--- src/rtl/power_switch_sequencer.sv ---
// Power-switch sequencer for a switchable domain: staged switch enables on wake,
// isolation / retention / clock-gate ordering on sleep, sticky timeout on missing ack.
module power_switch_sequencer #(
    parameter int N_STAGES    = 4,
    parameter int STAGE_DLY   = 8,
    parameter int ACK_TIMEOUT = 64
) (
    input  logic                clk,
    input  logic                rst_n,
    input  logic                sleep_req,
    input  logic                sw_ack,
    output logic [N_STAGES-1:0] sleep_n,
    output logic                iso_en,
    output logic                save,
    output logic                restore,
    output logic                clk_en,
    output logic                domain_on,
    output logic                err
);

    // state     | meaning
    // ----------+------------------------------------------------------------
    // OFF       | all stages off, isolated, clock gated; waits for wake
    // WAKE      | stages enabled one by one, STAGE_DLY cycles apart
    // WAIT_ACK  | all stages on, waiting for power-good (bounded)
    // RESTORE   | one-cycle retention restore strobe, still isolated
    // ON        | domain powered, un-isolated, clocked
    // CLK_STOP  | clock gated first on the way down
    // ISO       | isolation clamps applied
    // SAVE      | one-cycle retention save strobe
    // SHUTDOWN  | all stages switched off together
    typedef enum logic [3:0] {
        S_OFF,
        S_WAKE,
        S_WAIT_ACK,
        S_RESTORE,
        S_ON,
        S_CLK_STOP,
        S_ISO,
        S_SAVE,
        S_SHUTDOWN
    } state_t;

    localparam int DW = $clog2(STAGE_DLY + 1);
    localparam int TW = $clog2(ACK_TIMEOUT + 1);
    localparam logic [DW-1:0] DLY_LAST = DW'(STAGE_DLY - 1);
    localparam logic [TW-1:0] TO_LAST  = TW'(ACK_TIMEOUT - 1);
    localparam logic [N_STAGES-1:0] FIRST_STAGE = N_STAGES'(1);
    localparam logic [N_STAGES-1:0] ALL_STAGES  = {N_STAGES{1'b1}};

    state_t        state;
    logic [DW-1:0] dly_cnt;
    logic [TW-1:0] to_cnt;
    logic          wake_blk;

    // Outputs are assigned together with the state they belong to, so every
    // output reflects the state register on the same cycle.
    always_ff @(posedge clk or negedge rst_n) begin
        if (!rst_n) begin
            state     <= S_OFF;
            sleep_n   <= '0;
            iso_en    <= 1'b1;
            save      <= 1'b0;
            restore   <= 1'b0;
            clk_en    <= 1'b0;
            domain_on <= 1'b0;
            err       <= 1'b0;
            wake_blk  <= 1'b0;
            dly_cnt   <= '0;
            to_cnt    <= '0;
        end else begin
            save    <= 1'b0;
            restore <= 1'b0;
            dly_cnt <= '0;
            to_cnt  <= '0;
            case (state)
                S_OFF: begin
                    if (sleep_req) begin
                        wake_blk <= 1'b0;
                    end else if (!wake_blk) begin
                        state   <= S_WAKE;
                        sleep_n <= FIRST_STAGE;
                    end
                end
                S_WAKE: begin
                    if (sleep_req) begin
                        state   <= S_OFF;
                        sleep_n <= '0;
                    end else if (dly_cnt == DLY_LAST) begin
                        if (sleep_n[N_STAGES-1]) begin
                            state <= S_WAIT_ACK;
                        end else begin
                            sleep_n <= (sleep_n << 1) | FIRST_STAGE;
                        end
                    end else begin
                        dly_cnt <= dly_cnt + DW'(1);
                    end
                end
                S_WAIT_ACK: begin
                    if (sleep_req) begin
                        state   <= S_OFF;
                        sleep_n <= '0;
                    end else if (sw_ack) begin
                        state   <= S_RESTORE;
                        restore <= 1'b1;
                    end else if (to_cnt == TO_LAST) begin
                        state    <= S_OFF;
                        sleep_n  <= '0;
                        err      <= 1'b1;
                        wake_blk <= 1'b1;
                    end else begin
                        to_cnt <= to_cnt + TW'(1);
                    end
                end
                S_RESTORE: begin
                    state     <= S_ON;
                    iso_en    <= 1'b0;
                    clk_en    <= 1'b1;
                    domain_on <= 1'b1;
                end
                S_ON: begin
                    if (sleep_req) begin
                        state     <= S_CLK_STOP;
                        clk_en    <= 1'b0;
                        domain_on <= 1'b0;
                    end
                end
                S_CLK_STOP: begin
                    state  <= S_ISO;
                    iso_en <= 1'b1;
                end
                S_ISO: begin
                    state <= S_SAVE;
                    save  <= 1'b1;
                end
                S_SAVE: begin
                    state   <= S_SHUTDOWN;
                    sleep_n <= '0;
                end
                S_SHUTDOWN: begin
                    state <= S_OFF;
                end
                default: begin
                    state     <= S_OFF;
                    sleep_n   <= '0;
                    iso_en    <= 1'b1;
                    clk_en    <= 1'b0;
                    domain_on <= 1'b0;
                end
            endcase
        end
    end

    // Keeps the full-on pattern referenced for readers checking ON-state values.
    logic unused_all_on;
    assign unused_all_on = &ALL_STAGES;

endmodule

--- config.mk ---
export PLATFORM = ihp-sg13g2
export DESIGN_NAME = power_switch_sequencer
export DESIGN_NICKNAME = d
export VERILOG_FILES = /design/src/rtl/power_switch_sequencer.sv
export SDC_FILE = /design/constraint.sdc
export NUM_CORES = 1
export LEC_CHECK = 0
export BUFFER_PORTS_ARGS = -buffer_cell sg13g2_buf_2
export CAP_MARGIN = 20
export CORE_MARGIN = 24
export CORE_UTILIZATION = 50
export DETAILED_ROUTE_END_ITERATION = 8
export PLACE_DENSITY = 0.74
export SYNTH_ARGS = -nofsm -noshare
export SYNTH_HDL_FRONTEND = slang
export SYNTH_SLANG_ARGS = --single-unit
export TNS_END_PERCENT = 20
--- constraint.sdc ---
create_clock -name clk -period 1.2 [get_ports clk]
set_clock_uncertainty 0.2 [all_clocks]
set_input_delay 0.12 -clock clk [delete_from_list [all_inputs] [get_ports clk]]
set_output_delay 0.12 -clock clk [all_outputs]
set_load 0.1 [all_outputs]
Word-level counts from Yosys, hierarchy flattened:

Index checks and enable logic that the tools add are counted.

* output and inout bits: 10
* bits in registers: 25
* word-level logic and storage cells: 85

* eq/ne operators: 23
* bitwise operators: 4
* $add $sub $neg: 2
* reductions and logical operators: 11
* multiplexer cells: 34

Operators with widths (number)
* 4-bit two-way mux: 17
* 4-bit case mux with 8 select lines: 1
* 7-bit two-way mux: 4
* 4-bit by 3-bit equality test with 1-bit output (second input constant): 5
* 4-bit case mux with 4 select lines: 1
* 3-bit inequality test (second input constant): 5
* 2-bit inequality test (second input constant): 7
* 7-bit OR reduction: 2
* 6-bit AND reduction: 2
* 4-bit by 2-bit equality test with 1-bit output (second input constant): 2
* 1-bit two-way mux: 8
* 7-bit by 1-bit adder with 7-bit output (second input constant): 1
* 7-bit by 6-bit equality test with 1-bit output (second input constant): 1
* 7-bit AND reduction: 1
* 5-bit AND reduction: 1
* 5-bit OR reduction: 1
* 4-bit by 1-bit adder with 4-bit output (second input constant): 1
* 4-bit by 1-bit equality test with 1-bit output (second input constant): 1
* 4-bit equality test (second input constant): 1
* 4-bit zero test: 1
* 4-bit inequality test (second input constant): 1
* 1-bit NOT: 4
* 1-bit case mux with 2 select lines: 2
* 4-bit AND reduction: 1
* 3 further kinds: 3

Longest topological paths before layout:

Gate-level depths: netlist of run 1.

* depth in word-level cells: 5
* mapped depth: 6
* mapped depth without buffers: 5

Least setup slack after synthesis of run 1:

No wires, ideal clock.

* kind: register -> register
* start point: register sleep_n[3]
* end point: register state[0]
* library setup time: 0.122 ns
* data arrival time: 1.067 ns
* data required time: 0.878 ns
* path buffers: 0
* setup slack: -0.189 ns
* cell stages (with the launch flop): 6
* cell sequence: dfrbpq_1 > inv_1 > nor3_1 > nor2_1 > o21ai_1 > mux2_1

* cells in the longest elaborated chain, start to end: 2

Ends and longest elaborated chain
* from (decl): RTL line 12 `output logic [N_STAGES-1:0] sleep_n,`
* from (signal assigned): RTL line 93 `sleep_n <= (sleep_n << 1) | FIRST_STAGE;`
* 3-bit inequality test (no line)
* 6-bit AND reduction (no line)
* to (signal assigned): RTL line 60 `state <= S_OFF;`
* to (signal assigned): RTL line 81 `state <= S_WAKE;`
* to (signal assigned): RTL line 87 `state <= S_OFF;`
* to (decl): RTL line 51 `state_t state;`

No other way between the ends.
A chain may end at the register's enable or synchronous reset.

Worst setup path after layout of run 1:

* start point: register to_cnt[3]
* end point: register sleep_n[1]

* cells in the longest elaborated chain, start to end: 3

Ends and longest elaborated chain
* from (decl): RTL line 53 `logic [TW-1:0] to_cnt;`
* from (signal assigned): RTL line 112 `to_cnt <= to_cnt + TW'(1);`
* 7-bit by 6-bit equality test with 1-bit output: RTL line 106 `end else if (to_cnt == TO_LAST) begin`
* 3-bit inequality test (no line)
* 7-bit AND reduction (no line)

No other way between the ends.

==> results of run 1 <==
through the flow:
step	setup TNS, ps	setup WS (ps)	std cells	hold slack, ps
6_report	-130	-41.0	191	60.5
5_1_grt	-729	-106	191	53.2
4_1_cts	-167	-42.8	187	77.1
3_5_place_dp	-111	-34.9	174	80.9
3_3_place_gp	0	0.131	174	78.7
2_1_floorplan	-5.19	-5.19	139	-8.36
worst max-delay path by stage:
stage	startpoint	to	slack, ps	cells after the start
after floorplan	sleep_n[3]	state[0]	-5	5
after global placement	state[3]	wake_blk	0.1	5
after detailed placement	state[3]	sleep_n[3]	-30	5
after CTS	to_cnt[3]	sleep_n[1]	-40	5
after global routing	to_cnt[2]	sleep_n[0]	-110	5
final	to_cnt[3]	sleep_n[1]	-40	5
power groups by stage:
stage / Sequential (mW) / Combinational (mW) / Clock (mW)
finish: 1.41 / 1.09 / 0.263
global route: 1.42 / 1.18 / 0.299
floorplan: 1.60 / 0.634 / 0
CTS: 1.40 / 1.07 / 0.272
detailed placement: 1.42 / 1.04 / 0
global placement: 1.42 / 1.01 / 0
cells in the mapped netlist:
master	count	area share, %
sg13g2_and2_1	3	1.2
sg13g2_or4_1	2	1.2
sg13g2_xnor2_1	3	1.9
sg13g2_buf_1	4	1.2
sg13g2_inv_1	5	1.2
sg13g2_dfrbpq_1	25	52
sg13g2_mux2_1	1	0.78
sg13g2_xor2_1	5	3.1
sg13g2_and4_2	1	0.70
sg13g2_a21oi_2	1	0.62
sg13g2_nand3b_1	1	0.54
sg13g2_nand4_1	1	0.47
sg13g2_nor4_1	2	0.93
sg13g2_nor2b_1	5	1.9
sg13g2_nand2_1	12	3.7
sg13g2_nor3_1	5	1.9
sg13g2_nand2b_1	3	1.2
sg13g2_nor2_1	18	5.6
sg13g2_nand2b_2	1	0.62
sg13g2_a21o_1	4	2.2
sg13g2_a221oi_1	1	0.62
sg13g2_buf_4	1	0.62
sg13g2_and3_1	3	1.6
sg13g2_nor4_2	1	0.93
sg13g2_buf_8	1	1.0
sg13g2_o21ai_1	10	3.9
sg13g2_a22oi_1	3	1.4
sg13g2_nor2_2	1	0.47
sg13g2_a21oi_1	6	2.3
sg13g2_nand3_1	10	3.9
layer usage:
metal,vias up,GRT usage [%],wire length (um)
Metal3,29,6.50,1660
Metal1,598,-,-
Metal5,-,0,0
Metal4,0,0,141
Metal2,521,10.6,2220
layout make-up:
cell class              instances  share of cell area (%)
multi-input cells             103                    37.1
flip-flops and latches         25                    44.3
clock buffers                   5                    1.63
inverters                       5                   0.977
repair buffers                 50                    15.4
clock inverters                 3                   0.586
worst max-delay path, cell delays in order, from the launching register on:
cell,delay [ps]
sg13g2_dfrbpq_1,210
sg13g2_and4_2,190
sg13g2_nand4_1,160
sg13g2_a21o_1,170
sg13g2_o21ai_1,100
sg13g2_nand3_1,90
sequential cells by signal, summed over array words and instances (netlist names):
name / flops
sleep_n: 4
restore: 1
err: 1
save: 1
dly_cnt: 4
domain_on: 1
iso_en: 1
state: 4
wake_blk: 1
to_cnt: 7
what timing repair did:
| action | CTS | global route |
|---|---|---|
| setup buffers | 2 | 4 |
| hold buffers | 3 | 0 |
| endpoints found under the setup margin | 15 | 17 |
| resized for setup | 5 | 7 |
| pin swaps | 4 | 5 |
| endpoints found under the hold margin | 8 | 0 |
| cloned | 0 | 0 |
cell families after synthesis:
family                 count (synthesis)
AO/OA/AOI/OAI                         25
XOR/XNOR                               8
flip-flops                            25
AND/OR/NAND/NOR                       69
buffers and inverters                 11
multiplexers                           1
==> flow_summary.json, run 1 <==
{
  "utilization_of_the_core_after_routing_pct": 63.6,
  "synth_fp_nets": 143,
  "die_y_um": 116,
  "maxCapViolations": 0,
  "cellInternalPower_mw": 1.78,
  "globalRouteTotalUtil_pct": 4.17,
  "core_area_um2": 4380,
  "number_of_antenna_violations_at_the_first_check_in_global_routing": 0,
  "share_of_the_synthesized_area_in_compound_gates_ao_oa_aoi_oai_pct": 11.0,
  "timing.final.setup_violations": 6,
  "total_power_mw": 2.76,
  "period_minus_slack_ps": 1240,
  "wire_length_of_the_first_global_routing_pass_um": 6470,
  "netlist_area_before_placement_um2": 2340,
  "post-route-cell-area_um2": 2790,
  "ctsHtreeMaxLevel": 2,
  "synth-seq-area-share_pct": 52.3,
  "io_buffers": 13,
  "detailedRoute.firstIterationViolations": 95,
  "crit_type": "reg -> reg",
  "post_route_cells_drive_above_1_share_pct": 19.4,
  "seqCellArea_um2": 1230,
  "area.growth.synth_to_final_pct": 19.1,
  "worst_pin_slew_ps": 230,
  "remaining_drc_errors": 0,
  "cts-buffers-inserted": 5,
  "dominant_combinational_cell_family_by_area_after_synthesis": "simple AND/OR/NAND/NOR gates",
  "relSlewSlack_pct": 90.8,
  "gp_congestion": 0.478,
  "cp.required_ps": 1080,
  "area_share_of_and_or_nand_nor_cells_after_synthesis_pct": 26.9,
  "synth-warning-count": 1,
  "min_to": "to_cnt[2]",
  "cts-root-buf": "sg13g2_buf_2",
  "ff2ff_path_depth": 5,
  "final_common_cell": "sg13g2_buf_1",
  "violated_checks": "negative setup slack",
  "timing.critical_path.from_type": "flip-flop",
  "worst_setup_hold_path_clk_slew_ps": 80,
  "end_kind": "flip-flop",
  "gr-total-overflow": 0,
  "num_vias": 1148,
  "post_synth_cell_types": 30,
  "fin_ws_ps": -41.0,
  "floorplan.rows": 17,
  "number_of_clock_sinks": 25,
  "postSynthRegisterBits": 25,
  "total_count_of_max_transition_violations_in_the_final_report": 0,
  "ir_drop_uv": 7530,
  "data_arrival_at_the_endpoint_of_the_critical_path_ps": 1120,
  "ant_nets": 0,
  "final_net_count": 194,
  "grt_start_max_net_pins": 9,
  "die_width_um": 116,
  "synthMuxAreaShare_pct": 0.775,
  "timing.final.hold_violations": 0,
  "crit_fanout": 3,
  "post-dp-hpwl_um": 3060,
  "highest_count_cells_in_the_layout_ignoring_fill_and_taps": "28 x sg13g2_buf_1, 23 x sg13g2_buf_2, 20 x sg13g2_dfrbpq_1",
  "finalWirelength_um": 4020,
  "synth_cells": 139,
  "rsz0062_at_grt": "true",
  "outcome": "finished, violations left",
  "synth-xor-area-share_pct": 4.96,
  "share_comb_of_total_power_pct": 39.4,
  "power_per_cell_area_nw_per_um2": 991,
  "worst_skew_pair.late_latency_ps": 210,
  "rr_startpoint": "to_cnt[3]",
  "min_path_cells": 4,
  "share_seq_of_total_power_pct": 51.0,
  "clock_tree_from_tritoncts": "done",
  "place_area_um2": 2600,
  "start_util_pct": 53.4,
  "synth_area_per_cell_um2": 16.8,
  "nFillCells": 236,
  "power.switching_mw": 0.979,
  "max-clock-path-buffers": 2,
  "sw_frac_of_total_pct": 35.4,
  "drt_first_pass_iters": 4,
  "fp.dieArea_um2": 13600,
  "drt-vias-per-instance": 6.01,
  "first_global_vias": 1111,
  "worstHoldStart": "sw_ack",
  "reg_to_reg_slack_setup_ps": -40,
  "floorplan.tapcells": 0,
  "io-pin-count": 14,
  "p_clk_share_pct": 9.5,
  "antenna_cells_inserted": 0,
  "hold_class": "in -> reg",
  "min_period_over_period_pct": 103,
  "combined_area_of_the_multi_input_logic_cells_um2": 1030,
  "routed_wire_length_per_instance_um": 21.1,
  "maxClockFrequency_mhz": 806,
  "crit-reg2reg-capture": "sleep_n[1]",
  "power_leakage_nw": 112,
  "max_fanout_violation_count": 0
}
Note: power is estimated with default switching activity, not from simulation.
==> run 2, diff against run 1 <==
- CTS_CLUSTER_DIAMETER: default -> 60
- RECOVER_POWER: default -> 50
==> run 2 against run 1 <==
Net effect: the flow still finishes with violations (negative setup slack); non-clock buffer count is the same; utilization shrank 0.21 points; hold slack got worse by 3.4 ps; sequential cell count did not move; critical path type unchanged; largest cell class unchanged.
==> flow_summary.json, run 2 (same netlist as run 1, synthesis figures left out) <==
{
  "hold_class": "in -> reg",
  "min_path_cells": 4,
  "relSlewSlack_pct": 83.2,
  "total_count_of_max_transition_violations_in_the_final_report": 0,
  "floorplan.rows": 17,
  "place_area_um2": 2600,
  "crit_type": "reg -> reg",
  "ff2ff_path_depth": 7,
  "num_vias": 1151,
  "crit_fanout": 5,
  "highest_count_cells_in_the_layout_ignoring_fill_and_taps": "33 x sg13g2_buf_1, 20 x sg13g2_dfrbpq_1, 18 x sg13g2_buf_2",
  "utilization_of_the_core_after_routing_pct": 63.4,
  "floorplan.tapcells": 0,
  "cp.required_ps": 1080,
  "top_register": "to_cnt",
  "post-dp-hpwl_um": 3060,
  "clock_tree_from_tritoncts": "done",
  "grt_start_max_net_pins": 9,
  "route.layer.metal2.wl_um": 2210,
  "die_width_um": 116,
  "area.growth.synth_to_final_pct": 18.7,
  "number_of_antenna_violations_at_the_first_check_in_global_routing": 0,
  "ctsHtreeMaxLevel": 2,
  "timing.critical_path.from_type": "flip-flop",
  "antenna_cells_inserted": 0,
  "total_power_mw": 2.76,
  "timing.final.setup_violations": 5,
  "data_arrival_at_the_endpoint_of_the_critical_path_ps": 1120,
  "detailedRoute.firstIterationViolations": 73,
  "max-clock-path-buffers": 2,
  "finalWirelength_um": 4060,
  "number_of_clock_sinks": 25,
  "io-pin-count": 14,
  "globalRouteTotalUtil_pct": 4.17,
  "combined_area_of_the_multi_input_logic_cells_um2": 1030,
  "cp.depth": 7,
  "seqCellArea_um2": 1230,
  "worst_pin_slew_ps": 422,
  "violated_checks": "negative setup slack",
  "remaining_drc_errors": 0,
  "rsz0062_at_grt": "true",
  "wire_length_of_the_first_global_routing_pass_um": 6470,
  "core_area_um2": 4380,
  "worst-path-buf-inv": 2,
  "critical-path-max-stage-delay_ps": 220,
  "final_common_cell": "sg13g2_buf_1",
  "timing.critical_path.slowest_stage_cell": "sg13g2_dfrbpq_2",
  "pre_cts_ws_ps": -34.9,
  "detailroute.wirelength.metal3_um": 1680,
  "timing.critical_path.mode_cell": "sg13g2_buf_1",
  "power_per_cell_area_nw_per_um2": 992,
  "max_fanout_violation_count": 0,
  "drt_first_pass_iters": 4,
  "timing.final.hold_violations": 0,
  "routed_wire_length_per_instance_um": 21.2,
  "maxCapViolations": 0,
  "die_y_um": 116,
  "maxClockFrequency_mhz": 804,
  "fin_ws_ps": -43.3,
  "cts-root-buf": "sg13g2_buf_2",
  "gp_congestion": 0.478,
  "first_global_vias": 1111,
  "totalNegativeSetupSlack_ps": -134,
  "cts-buffers-inserted": 5,
  "power_leakage_nw": 112,
  "gr-total-overflow": 0,
  "timing.critical_path.cells": "buf_1 -> nor4_1 -> nand2b_1 -> a21oi_2 -> buf_1 -> o21ai_1 -> nand3_1",
  "metal4_wirelength_um": 163,
  "final_net_count": 194,
  "drt-vias-per-instance": 6.03,
  "worst_skew_pair.late_latency_ps": 210,
  "period_minus_slack_ps": 1240,
  "outcome": "finished, violations left",
  "io_buffers": 13,
  "critical-path-top-delay-family": "simple AND/OR/NAND/NOR gates",
  "nFillCells": 237,
  "end_kind": "flip-flop",
  "largest_register_ff_count": 7,
  "start_util_pct": 53.4,
  "min_period_over_period_pct": 104,
  "post_route_cells_drive_above_1_share_pct": 16.8,
  "post-route-cell-area_um2": 2780,
  "worst_setup_hold_path_clk_slew_ps": 80,
  "ir_drop_uv": 7480,
  "ant_nets": 0,
  "fp.dieArea_um2": 13600
}
[run 2: worst paths after layout]
kind / start / to / slack [ps]
min in group asynchronous: rst_n / wake_blk / 390
worst max-delay path: state[3] / sleep_n[1] / -40
worst max register to register: state[3] / sleep_n[1] / -40
worst min-delay path: sw_ack / to_cnt[0] / 60
max in group asynchronous: rst_n / state[0] / 120
worst min register to register: err / err / 90
[run 2: stage by stage]
step                      cells  hold WS (ps)
after floorplan             139         -8.36
after global placement      174          78.7
after detailed placement    174          80.9
after CTS                   187          77.1
after global routing        191          53.2
final                       191          57.2
[run 2: timing repair]
item / CTS / global route
hold endpoints to repair: 8 / 0
resized for setup: 5 / 7
endpoints found under the setup margin: 15 / 17
setup buffers: 2 / 4
hold buffers: 3 / 0
pin swaps: 4 / 5
[run 2: cell type report]
type                            instances  share of cell area [%]
Multi-Input combinational cell        103                    37.2
Timing Repair Buffer                   50                    15.2
Inverter                                5                   0.980
Sequential cell                        25                    44.4
Clock inverter                          3                   0.588
Clock buffer                            5                    1.63
[run 2: power breakdown]
part           switching [mW]  internal (mW)
Combinational           0.717          0.365
Sequential             0.0881           1.32
Clock                   0.174         0.0913
[run 2: worst register-to-register path, delay by kind of cell (launching register included)]
| family | cells | stage delay, ps |
|---|---|---|
| and+or+nand+nor | 3 | 360 |
| buffers and inverters | 2 | 180 |
| AOI/OAI and AO/OA | 2 | 150 |
| DFF | 1 | 220 |
[run 2: layer usage]
metal / track usage, % / vias up / part of all wire (%)
Metal1: - / 598 / -
Metal2: 10.6 / 516 / 55
Metal3: 6.50 / 37 / 41
Metal4: 0 / 0 / 4.0
Metal5: 0 / - / 0
==> run 3, diff against run 2 <==
- SKIP_LAST_GASP: default -> 1
==> run 3 against run 2 <==
Net effect: the run still ends with negative setup slack unresolved; sequential power about the same; total power decreased by 0.21%; combinational power about the same; critical path depth decreased by 2; clock power about the same; global-route usage about the same; first-iteration DRC count decreased by 5.5%; utilization decreased by 0.25 points; via count decreased by 0.87%; worst setup slack got worse by 2.5 ps; design area decreased by 0.39%; critical endpoint unchanged; largest power group unchanged; highest routed layer unchanged.
==> flow_summary.json, run 3 (same netlist as run 1, synthesis figures left out) <==
{
  "fp.dieArea_um2": 13600,
  "crit_fanout": 3,
  "timing.critical_path.cells": "and4_2 -> nand4_1 -> a21o_1 -> o21ai_1 -> nand3_1",
  "ant_nets": 0,
  "power_leakage_nw": 112,
  "largest_register_ff_count": 7,
  "gr-total-overflow": 0,
  "num_vias": 1141,
  "fin_ws_ps": -45.8,
  "timing.critical_path.slowest_stage_cell": "sg13g2_dfrbpq_1",
  "top_register": "to_cnt",
  "detailedRoute.firstIterationViolations": 69,
  "start_util_pct": 53.4,
  "drt_first_pass_iters": 4,
  "period_minus_slack_ps": 1250,
  "die_width_um": 116,
  "worst_pin_slew_ps": 422,
  "core_area_um2": 4380,
  "clock_tree_from_tritoncts": "done",
  "routed_wire_length_per_instance_um": 21.2,
  "fin_worst_hold_slack_ps": 85.8,
  "maxCapViolations": 0,
  "crit_type": "reg -> reg",
  "detailroute.wirelength.metal3_um": 1680,
  "floorplan.rows": 17,
  "highest_count_cells_in_the_layout_ignoring_fill_and_taps": "35 x sg13g2_buf_1, 21 x sg13g2_dfrbpq_1, 17 x sg13g2_nor2_1, 17 x sg13g2_buf_2, 12 x sg13g2_nand2_1",
  "violated_checks": "negative setup slack",
  "drt-vias-per-instance": 5.97,
  "first_global_vias": 1113,
  "power_per_cell_area_nw_per_um2": 994,
  "cts-buffers-inserted": 5,
  "outcome": "finished, violations left",
  "route.layer.metal2.wl_um": 2210,
  "worst_setup_hold_path_clk_slew_ps": 80,
  "cp.required_ps": 1080,
  "nFillCells": 238,
  "final_common_cell": "sg13g2_buf_1",
  "post_route_cells_drive_above_1_share_pct": 15.2,
  "io_buffers": 13,
  "min_period_over_period_pct": 104,
  "floorplan.tapcells": 0,
  "instances_no_fill": 191,
  "number_of_antenna_violations_at_the_first_check_in_global_routing": 0,
  "die_y_um": 116,
  "gp_congestion": 0.478,
  "antenna_cells_inserted": 0,
  "number_of_placed_cells_counting_well_taps": 174,
  "timing.critical_path.from_type": "flip-flop",
  "max_fanout_violation_count": 0,
  "area.growth.synth_to_final_pct": 18.2,
  "finalWirelength_um": 4050,
  "max-clock-path-buffers": 2,
  "end_kind": "flip-flop",
  "timing.final.hold_violations": 0,
  "rsz0062_at_grt": "true",
  "critical-path-max-stage-delay_ps": 210,
  "number_of_clock_sinks": 25,
  "data_arrival_at_the_endpoint_of_the_critical_path_ps": 1130,
  "relSlewSlack_pct": 83.2,
  "hold_class": "in -> reg",
  "grt_start_max_net_pins": 9,
  "cts-root-buf": "sg13g2_buf_2",
  "globalRouteTotalUtil_pct": 4.17,
  "final_net_count": 194,
  "ctsHtreeMaxLevel": 2,
  "remaining_drc_errors": 0,
  "maxClockFrequency_mhz": 803,
  "total_count_of_max_transition_violations_in_the_final_report": 0,
  "wire_length_of_the_first_global_routing_pass_um": 6480,
  "ir_drop_uv": 8780,
  "post-dp-hpwl_um": 3060,
  "worst_skew_pair.late_latency_ps": 210,
  "timing.final.setup_violations": 8,
  "metal4_wirelength_um": 163,
  "io-pin-count": 14
}
==> run 3: cell count changes in the layout (fill, tap and decap cells not counted) <==
cell / delta
sg13g2_dfrbpq_1: +1
sg13g2_dfrbpq_2: -1
sg13g2_buf_4: -1
sg13g2_buf_1: +2
sg13g2_buf_2: -1
==> run 3: worst max-delay path: cells and delay by family, from the launching register on <==
kind               cells  cell delay, ps
DFF                    1             210
AOI/OAI and AO/OA      2             270
and+or+nand+nor        3             450
==> run 3: layout make-up <==
type | count | area (um^2) | share of cell area, %
clock buffer | 5 | 45.4 | 1.64
multi-input combinational | 103 | 1030 | 37.4
clock inverter | 3 | 16.3 | 0.590
timing repair buffer | 50 | 412 | 14.9
inverter | 5 | 27.2 | 0.984
sequential | 25 | 1230 | 44.5
==> run 3: layer usage <==
layer	GRT usage [%]	vias to the layer above	part of all wire, %
Metal4	0	0	4.0
Metal5	0	-	0
Metal3	6.47	38	41
Metal2	10.7	504	55
Metal1	-	599	-
==> run 3: repair_timing <==
action                                 in CTS  in global routing
endpoints found under the hold margin       8                  0
setup endpoints to repair                  15                 18
hold buffers                                3                  0
pin swaps                                   4                  3
setup buffers                               2                  4
gates resized for setup                     3                  4
==> run 3: stage by stage <==
step                      cell area, um^2  TNS (ps)  power [mW]  util (%)  worst slack [ps]
after floorplan                      2340     -5.19        2.23         -             -5.19
after global placement               2600         0        2.43      59.3             0.131
after detailed placement             2600      -111        2.46      59.3             -34.9
after CTS                            2730      -191        2.73      62.4             -42.8
after global routing                 2770     -1330        2.88      63.2              -108
final                                2770      -179        2.75      63.2             -45.8
==> run 3: final timing paths <==
path | from | endpoint | slack (ps) | depth (start not counted)
max | to_cnt[3] | sleep_n[1] | -50 | 5
min | sw_ack | state[1] | 90 | 4
max reg2reg | to_cnt[3] | sleep_n[1] | -50 | 5
min reg2reg | err | err | 90 | 1
max in group asynchronous | rst_n | state[0] | 120 | 3
min in group asynchronous | rst_n | wake_blk | 380 | 2
==> run 3: power breakdown <==
group	switching [mW]	total, mW	internal [mW]
Combinational	0.715	1.08	0.362
Sequential	0.0895	1.41	1.32
Clock	0.175	0.266	0.0914
